## config.mk

```make
export PLATFORM = ihp-sg13g2
export DESIGN_NAME = brq_mem_arbiter_flat
export DESIGN_NICKNAME = d
export VERILOG_FILES = /design/src/rtl/brq_mem_pkg.sv /design/src/rtl/brq_mem_arbiter_if.sv /design/src/rtl/brq_arb_starve_cnt.sv /design/src/rtl/brq_mem_arbiter.sv /design/src/flat_wrapper.sv
export SDC_FILE = /design/constraint.sdc
export NUM_CORES = 1
export LEC_CHECK = 0
export BUFFER_PORTS_ARGS = -buffer_cell sg13g2_buf_4
export CAP_MARGIN = 5
export CORE_MARGIN = 20
export CORE_UTILIZATION = 36
export CTS_BUF_LIST = sg13g2_buf_4 sg13g2_buf_8 sg13g2_buf_16
export DETAILED_ROUTE_END_ITERATION = 7
export PLACE_DENSITY = 0.89
export SLEW_MARGIN = 20
export SYNTH_ARGS = -nofsm -noshare
export SYNTH_HDL_FRONTEND = slang
export SYNTH_SLANG_ARGS = --single-unit
```

## constraint.sdc

```tcl
create_clock -name brq_clk -period 2.55 [get_ports brq_clk]
set_input_delay 0.3825 -clock brq_clk [delete_from_list [all_inputs] [get_ports brq_clk]]
set_output_delay 0.3825 -clock brq_clk [all_outputs]
set_load 0.05 [all_outputs]
```

## src/rtl/brq_mem_pkg.sv

```systemverilog
// Shared types and default sizing for the IF/LSU memory arbiter.
package brq_mem_pkg;

  localparam int BRQ_DATA_W   = 32;
  localparam int BRQ_ADDR_W   = 15;
  localparam int BRQ_BE_W     = BRQ_DATA_W / 8;
  localparam int BRQ_MAX_WAIT = 4;

  // Requester identity, also used as the registered response owner tag.
  typedef enum logic {
    PORT_IF  = 1'b0,
    PORT_LSU = 1'b1
  } brq_port_e;

  // Fields of one memory request as presented by a requester.
  typedef struct packed {
    logic [BRQ_ADDR_W-1:0] addr;
    logic                  we;
    logic [BRQ_BE_W-1:0]   be;
    logic [BRQ_DATA_W-1:0] wdata;
  } brq_mem_req_t;

endpackage

```

## src/rtl/brq_mem_arbiter_if.sv

```systemverilog
// Bundle of the two requester ports and the memory macro port around the
// arbiter. The arbiter uses the slave view; the core/memory side uses master.
interface brq_mem_arbiter_if import brq_mem_pkg::*; #(
  parameter int DataWidth = BRQ_DATA_W,
  parameter int AddrWidth = BRQ_ADDR_W
) ();

  localparam int BeWidth = DataWidth / 8;

  // Instruction-fetch requester (port 0)
  logic                 if_req_valid;
  logic [AddrWidth-1:0] if_req_addr;
  logic                 if_req_we;
  logic [BeWidth-1:0]   if_req_be;
  logic [DataWidth-1:0] if_req_wdata;
  logic                 if_req_ready;
  logic                 if_rsp_valid;
  logic [DataWidth-1:0] if_rsp_rdata;

  // Load/store requester (port 1)
  logic                 lsu_req_valid;
  logic [AddrWidth-1:0] lsu_req_addr;
  logic                 lsu_req_we;
  logic [BeWidth-1:0]   lsu_req_be;
  logic [DataWidth-1:0] lsu_req_wdata;
  logic                 lsu_req_ready;
  logic                 lsu_rsp_valid;
  logic [DataWidth-1:0] lsu_rsp_rdata;

  // Single-port memory macro
  logic                 mem_req;
  logic                 mem_we;
  logic [AddrWidth-1:0] mem_addr;
  logic [BeWidth-1:0]   mem_be;
  logic [DataWidth-1:0] mem_wdata;
  logic                 mem_gnt;
  logic [DataWidth-1:0] mem_rdata;

  modport slave (
    input  if_req_valid, if_req_addr, if_req_we, if_req_be, if_req_wdata,
    output if_req_ready, if_rsp_valid, if_rsp_rdata,
    input  lsu_req_valid, lsu_req_addr, lsu_req_we, lsu_req_be, lsu_req_wdata,
    output lsu_req_ready, lsu_rsp_valid, lsu_rsp_rdata,
    output mem_req, mem_we, mem_addr, mem_be, mem_wdata,
    input  mem_gnt, mem_rdata
  );

  modport master (
    output if_req_valid, if_req_addr, if_req_we, if_req_be, if_req_wdata,
    input  if_req_ready, if_rsp_valid, if_rsp_rdata,
    output lsu_req_valid, lsu_req_addr, lsu_req_we, lsu_req_be, lsu_req_wdata,
    input  lsu_req_ready, lsu_rsp_valid, lsu_rsp_rdata,
    input  mem_req, mem_we, mem_addr, mem_be, mem_wdata,
    output mem_gnt, mem_rdata
  );

endinterface

```

## src/rtl/brq_arb_starve_cnt.sv

```systemverilog
// Saturating count of consecutive cycles the fetch port lost arbitration to
// the LSU. force_if_o rises once the count reaches MaxWait so the next
// contested cycle goes to fetch.
module brq_arb_starve_cnt import brq_mem_pkg::*; #(
  parameter int MaxWait = BRQ_MAX_WAIT
) (
  input  logic clk_i,
  input  logic rst_i,
  input  logic if_valid_i,
  input  logic gnt_i,
  input  logic if_acc_i,
  input  logic lsu_acc_i,
  output logic force_if_o
);

  localparam int                  CntWidth = $clog2(MaxWait + 1);
  localparam logic [CntWidth-1:0] CntMax   = CntWidth'(MaxWait);

  logic [CntWidth-1:0] wait_cnt_q;
  logic [CntWidth-1:0] wait_cnt_d;

  // Next count: fetch going idle wins over everything, a stalled memory
  // freezes the count, otherwise clear on a fetch grant or bump on a loss.
  always_comb begin
    // NOTE: default assignment first so every path assigns wait_cnt_d and no latch is inferred.
    wait_cnt_d = wait_cnt_q;
    if (!if_valid_i) begin
      wait_cnt_d = '0;
    end else if (!gnt_i) begin
      wait_cnt_d = wait_cnt_q;
    end else if (if_acc_i) begin
      wait_cnt_d = '0;
    end else if (lsu_acc_i && (wait_cnt_q != CntMax)) begin
      wait_cnt_d = wait_cnt_q + 1'b1;
    end
  end

  // Counter register with synchronous reset.
  always_ff @(posedge clk_i) begin
    // NOTE: non-blocking assignments for state so all registers update from pre-edge values.
    if (rst_i) begin
      wait_cnt_q <= '0;
    end else begin
      wait_cnt_q <= wait_cnt_d;
    end
  end

  assign force_if_o = (wait_cnt_q == CntMax);

endmodule

```

## src/rtl/brq_mem_arbiter.sv

```systemverilog
// Shares the single-port unified memory between instruction fetch and the
// LSU. LSU has fixed priority, fetch is guaranteed a grant after MaxWait
// consecutive losses, and every grant returns exactly one response on the
// following cycle to the port that issued it.
module brq_mem_arbiter import brq_mem_pkg::*; #(
  parameter int MaxWait = BRQ_MAX_WAIT
) (
  input logic                brq_clk,
  input logic                brq_rst,
  brq_mem_arbiter_if.slave   bus
);

  brq_mem_req_t if_req;
  brq_mem_req_t lsu_req;
  brq_mem_req_t win_req;
  brq_port_e    sel;
  logic         force_if;
  logic         accept;
  logic         if_acc;
  logic         lsu_acc;

  brq_port_e    owner_q;
  brq_port_e    owner_d;
  logic         pending_q;
  logic         pending_d;
  logic         rsp_live;

  // Starvation guard for the fetch port.
  brq_arb_starve_cnt #(
    .MaxWait (MaxWait)
  ) u_starve (
    .clk_i      (brq_clk),
    .rst_i      (brq_rst),
    .if_valid_i (bus.if_req_valid),
    .gnt_i      (bus.mem_gnt),
    .if_acc_i   (if_acc),
    .lsu_acc_i  (lsu_acc),
    .force_if_o (force_if)
  );

  // Winner selection and acceptance; held off entirely while in reset so
  // nothing reaches the memory or the pending register.
  always_comb begin
    if_req  = '{addr: bus.if_req_addr, we: bus.if_req_we,
                be: bus.if_req_be, wdata: bus.if_req_wdata};
    lsu_req = '{addr: bus.lsu_req_addr, we: bus.lsu_req_we,
                be: bus.lsu_req_be, wdata: bus.lsu_req_wdata};
    sel     = (bus.if_req_valid && (!bus.lsu_req_valid || force_if)) ? PORT_IF : PORT_LSU;
    accept  = bus.mem_gnt && (bus.if_req_valid || bus.lsu_req_valid) && !brq_rst;
    if_acc  = accept && (sel == PORT_IF);
    lsu_acc = accept && (sel == PORT_LSU);
    win_req = (sel == PORT_IF) ? if_req : lsu_req;
  end

  // Memory-side field mux; fields are zero whenever nothing is accepted.
  always_comb begin
    bus.mem_req   = accept;
    bus.mem_we    = 1'b0;
    bus.mem_addr  = '0;
    bus.mem_be    = '0;
    bus.mem_wdata = '0;
    if (accept) begin
      bus.mem_we    = win_req.we;
      bus.mem_addr  = win_req.addr;
      bus.mem_be    = win_req.be;
      bus.mem_wdata = win_req.wdata;
    end
  end

  assign bus.if_req_ready  = if_acc;
  assign bus.lsu_req_ready = lsu_acc;

  // Next owner/pending: a grant this cycle owes a response next cycle.
  always_comb begin
    pending_d = accept;
    owner_d   = owner_q;
    if (accept) begin
      owner_d = sel;
    end
  end

  // Owner tag and pending bit; reset drops any response in flight.
  always_ff @(posedge brq_clk) begin
    if (brq_rst) begin
      pending_q <= 1'b0;
      owner_q   <= PORT_IF;
    end else begin
      pending_q <= pending_d;
      owner_q   <= owner_d;
    end
  end

  // Response routing: only the owning port sees valid and read data. A
  // response owed during a reset cycle is suppressed.
  always_comb begin
    rsp_live          = pending_q && !brq_rst;
    bus.if_rsp_valid  = rsp_live && (owner_q == PORT_IF);
    bus.lsu_rsp_valid = rsp_live && (owner_q == PORT_LSU);
    bus.if_rsp_rdata  = bus.if_rsp_valid  ? bus.mem_rdata : '0;
    bus.lsu_rsp_rdata = bus.lsu_rsp_valid ? bus.mem_rdata : '0;
  end

endmodule

```

## src/flat_wrapper.sv

```systemverilog
// flat-port wrapper written by rule: the top's interface ports become plain ports
module brq_mem_arbiter_flat import brq_mem_pkg::*;
#(
  parameter int MaxWait = BRQ_MAX_WAIT
)
  (brq_clk, brq_rst, bus_if_req_valid, bus_if_req_addr, bus_if_req_we, bus_if_req_be, bus_if_req_wdata, bus_if_req_ready, bus_if_rsp_valid, bus_if_rsp_rdata, bus_lsu_req_valid, bus_lsu_req_addr, bus_lsu_req_we, bus_lsu_req_be, bus_lsu_req_wdata, bus_lsu_req_ready, bus_lsu_rsp_valid, bus_lsu_rsp_rdata, bus_mem_req, bus_mem_we, bus_mem_addr, bus_mem_be, bus_mem_wdata, bus_mem_gnt, bus_mem_rdata);
  brq_mem_arbiter_if bus_i ();
  input logic brq_clk;
  input logic brq_rst;
  input wire logic [$bits(bus_i.if_req_valid)-1:0] bus_if_req_valid;
  input wire logic [$bits(bus_i.if_req_addr)-1:0] bus_if_req_addr;
  input wire logic [$bits(bus_i.if_req_we)-1:0] bus_if_req_we;
  input wire logic [$bits(bus_i.if_req_be)-1:0] bus_if_req_be;
  input wire logic [$bits(bus_i.if_req_wdata)-1:0] bus_if_req_wdata;
  output wire logic [$bits(bus_i.if_req_ready)-1:0] bus_if_req_ready;
  output wire logic [$bits(bus_i.if_rsp_valid)-1:0] bus_if_rsp_valid;
  output wire logic [$bits(bus_i.if_rsp_rdata)-1:0] bus_if_rsp_rdata;
  input wire logic [$bits(bus_i.lsu_req_valid)-1:0] bus_lsu_req_valid;
  input wire logic [$bits(bus_i.lsu_req_addr)-1:0] bus_lsu_req_addr;
  input wire logic [$bits(bus_i.lsu_req_we)-1:0] bus_lsu_req_we;
  input wire logic [$bits(bus_i.lsu_req_be)-1:0] bus_lsu_req_be;
  input wire logic [$bits(bus_i.lsu_req_wdata)-1:0] bus_lsu_req_wdata;
  output wire logic [$bits(bus_i.lsu_req_ready)-1:0] bus_lsu_req_ready;
  output wire logic [$bits(bus_i.lsu_rsp_valid)-1:0] bus_lsu_rsp_valid;
  output wire logic [$bits(bus_i.lsu_rsp_rdata)-1:0] bus_lsu_rsp_rdata;
  output wire logic [$bits(bus_i.mem_req)-1:0] bus_mem_req;
  output wire logic [$bits(bus_i.mem_we)-1:0] bus_mem_we;
  output wire logic [$bits(bus_i.mem_addr)-1:0] bus_mem_addr;
  output wire logic [$bits(bus_i.mem_be)-1:0] bus_mem_be;
  output wire logic [$bits(bus_i.mem_wdata)-1:0] bus_mem_wdata;
  input wire logic [$bits(bus_i.mem_gnt)-1:0] bus_mem_gnt;
  input wire logic [$bits(bus_i.mem_rdata)-1:0] bus_mem_rdata;
  assign bus_i.if_req_valid = bus_if_req_valid;
  assign bus_i.if_req_addr = bus_if_req_addr;
  assign bus_i.if_req_we = bus_if_req_we;
  assign bus_i.if_req_be = bus_if_req_be;
  assign bus_i.if_req_wdata = bus_if_req_wdata;
  assign bus_if_req_ready = bus_i.if_req_ready;
  assign bus_if_rsp_valid = bus_i.if_rsp_valid;
  assign bus_if_rsp_rdata = bus_i.if_rsp_rdata;
  assign bus_i.lsu_req_valid = bus_lsu_req_valid;
  assign bus_i.lsu_req_addr = bus_lsu_req_addr;
  assign bus_i.lsu_req_we = bus_lsu_req_we;
  assign bus_i.lsu_req_be = bus_lsu_req_be;
  assign bus_i.lsu_req_wdata = bus_lsu_req_wdata;
  assign bus_lsu_req_ready = bus_i.lsu_req_ready;
  assign bus_lsu_rsp_valid = bus_i.lsu_rsp_valid;
  assign bus_lsu_rsp_rdata = bus_i.lsu_rsp_rdata;
  assign bus_mem_req = bus_i.mem_req;
  assign bus_mem_we = bus_i.mem_we;
  assign bus_mem_addr = bus_i.mem_addr;
  assign bus_mem_be = bus_i.mem_be;
  assign bus_mem_wdata = bus_i.mem_wdata;
  assign bus_i.mem_gnt = bus_mem_gnt;
  assign bus_i.mem_rdata = bus_mem_rdata;
  brq_mem_arbiter #(.MaxWait(MaxWait)) u_core (.brq_clk(brq_clk), .brq_rst(brq_rst), .bus(bus_i));
endmodule
```

==> run summary <==
synth unique cells -> 21
Final Cycle Share -> 77.9%
DIE WIDTH -> 128 µm
Final Slew Violations -> 0
setup repair after global routing missed its margin -> false
final critical-path required period -> 1.99 ns
routed vias/inst -> 4.93
mapped cell area -> 2760 µm²
max_cap viols -> 0
fin util -> 85.7%
Worst setup EP type -> primary output
GRT Overall Usage -> 12.4%
Final setup violation count -> 0
first-pass GRT wire length -> 21,200 µm
hold buffers post-CTS -> 0
Synth-to-Final Area Change -> 126%
max frequency -> 503 MHz
Ant. Diodes -> 0
Synth area leaders -> and2_1 22%, a22oi_1 21%, buf_8 15%
static leakage -> 146 nW
Nets -> 654
R2R Path Start -> u_core.u_starve.wait_cnt_q[0]
Port Buffers -> 261
tapcell count -> 0
clock buffer depth -> 2
Critical Path Slowest Stage Cell -> buf_1
Top Ports -> 262
Post-DRT Antenna Nets -> 0
post-synthesis cell count -> 233
Pwr Total -> 0.000513 W
Worst Clk Skew -> 0.000614 ns
synthesized area per cell -> 11.8 µm²
CTS Sinks -> 5
largest area contributor in the netlist -> and2_1
grt total ovfl -> 0
CP most frequent cell -> buf_1
Pre-antenna DRT Iters -> 4
CTS tree -> built
status -> finished clean
crit path max fanout -> 8
Synth Warn # -> 1
Clk Latency, worst-skew pair -> 0.16 ns
Crit Path Class -> primary input to primary output
worst hold start -> u_core.owner_q
max-fanout violation count -> 0
Critical Path RT -> 2.17 ns
Initial Util -> 38.0%
most common cell after layout, fill and taps aside -> buf_4
CP Data Arrival Time -> 1.60 ns
CORE AREA -> 7260 µm²
Worst Setup SP -> bus_if_req_valid
Final Hold Fails -> 0
Routed Metal3 length -> 7760 µm
Crit path largest cell delay -> 0.21 ns
setup bufs post-CTS -> 0
initial antenna violation count -> 0
delay-heaviest family, CP -> buffers and inverters
critical-path cell list -> buf_4 -> nor2b_2 -> a21oi_1 -> buf_1 -> buf_1 -> buf_1 -> a22oi_1 -> nor2_1 -> buf_4
chip height -> 128 µm
placement-stage cell area -> 6180 µm²
Bufs and invs on worst path -> 5
drt total wl -> 15,600 µm
DRC Markers -> 0
Die Area -> 16,300 µm²
DRT iter0 DRCs -> 125
Row Count -> 22
ratio of cells with drive above 1 in the final layout -> 52.5%
post-CTS sizing -> 0
setup TNS -> 0 ns
Yosys reg bits -> 5
CTS clk-pin slew, worst paths -> 0.03 ns
vias in the first global route -> 2,560
Slew @ Worst Pin -> 0.191 ns
Metal2 WL -> 7390 µm
peak supply drop -> 1.19 mV
sequential fraction of the synthesis area -> 8.88%
largest net degree at the start of global routing -> 9
largest family of logic cells by synthesized area -> simple AND/OR/NAND/NOR gates
xor and xnor fraction of the mapped netlist area -> 0.526%
PD cells -> 82.4 nW/µm²
Routed WL per cell -> 30.4 µm
Yosys top cell area share -> 22.0%
fin area -> 6230 µm²
CTS Buf Count -> 3
Simple-Gate Fraction of Synth Area -> 41.8%
most frequent cells in the layout -> 264 x buf_4, 67 x and2_1, 55 x nor2_1
clock root buffer -> buf_4
R2R Setup Slk -> 1.65 ns
Post-DP HPWL -> 14,500 µm
Metal4 WL -> 411 µm
post-synthesis mux area share -> 0%
Min-Delay Path Class -> flop to flop
Worst setup SP type -> primary input
via count -> 2,522
hold_ws -> 0.351 ns
gp weighted congestion -> 0.685
htree depth -> 1
Max transition margin -> 92.4%
complex-gate fraction of the synthesized area -> 24.0%
[synthesized netlist by cell type]
| master | n |
|---|---|
| nand2b_1 | 3 |
| o21ai_1 | 1 |
| nand4_1 | 2 |
| buf_8 | 17 |
| a22oi_1 | 54 |
| nor2b_2 | 2 |
| inv_1 | 5 |
| xor2_1 | 1 |
| buf_16 | 5 |
| buf_4 | 1 |
| nand3b_1 | 1 |
| tiehi | 1 |
| nor2_1 | 55 |
| a21oi_1 | 6 |
| nand2_1 | 1 |
| and2_1 | 67 |
| dfrbpq_1 | 5 |
| nor2b_1 | 2 |
| buf_1 | 1 |
| nor3_2 | 2 |
| a21o_1 | 1 |
[final cells by class]
cell class | instances | area, µm²
timing repair buffer | 295 | 4040
multi-input combinational | 198 | 1830
fill | 304 | 1040
sequential | 5 | 245
clock buffer | 3 | 43.5
tie | 5 | 36.3
inverter | 5 | 27.2
clock inverter | 1 | 5.44
[metal layers]
| metal | global-route usage (%) | vias up | part of all wire, % |
|---|---|---|---|
| Metal3 | 21.8 | 56 | 50 |
| Metal1 | - | 1359 | - |
| Metal2 | 28.4 | 1107 | 48 |
| Metal5 | 0 | - | 0 |
| Metal4 | 0.147 | 0 | 2.6 |
[worst min-delay path, cell delays in order, from the launching register on]
cell and delay (ns):
dfrbpq_1 0.20, a22oi_1 0.08, nor2_1 0.04
[logic make-up (layout without fill, tap and decap cells)]
kind of cell	after synthesis	count (layout)
other	1	5
flip-flops	5	5
AO/OA/AOI/OAI	62	62
AND/OR/NAND/NOR	135	135
buffers and inverters	29	304
XOR/XNOR	1	1
[flip-flops by register name, summed over array words and instances, names as in the netlist]
register	count
u_core.u_starve.wait_cnt_q	3
u_core.owner_q	1
u_core.pending_q	1
[final timing paths]
check	endpoint	depth (start not counted)
setup / recovery	bus_mem_wdata[16]	9
hold / removal	u_core.owner_q	2
setup reg to reg	u_core.owner_q	5
hold reg to reg	u_core.owner_q	2
[report_power, final]
| part | switching (W) | internal [W] |
|---|---|---|
| registers | 0.00000127 | 0.000109 |
| logic | 0.000163 | 0.000174 |
| clock network | 0.0000211 | 0.0000440 |
[per-stage QoR]
stage | std cells | setup slack (ns)
5_1_grt | 512 | 0.461
3_5_place_dp | 508 | 0.583
4_1_cts | 512 | 0.576
6_report | 512 | 0.563
2_1_floorplan | 237 | 1.00
3_3_place_gp | 508 | 0.661
(Power assumes the default switching activity.)
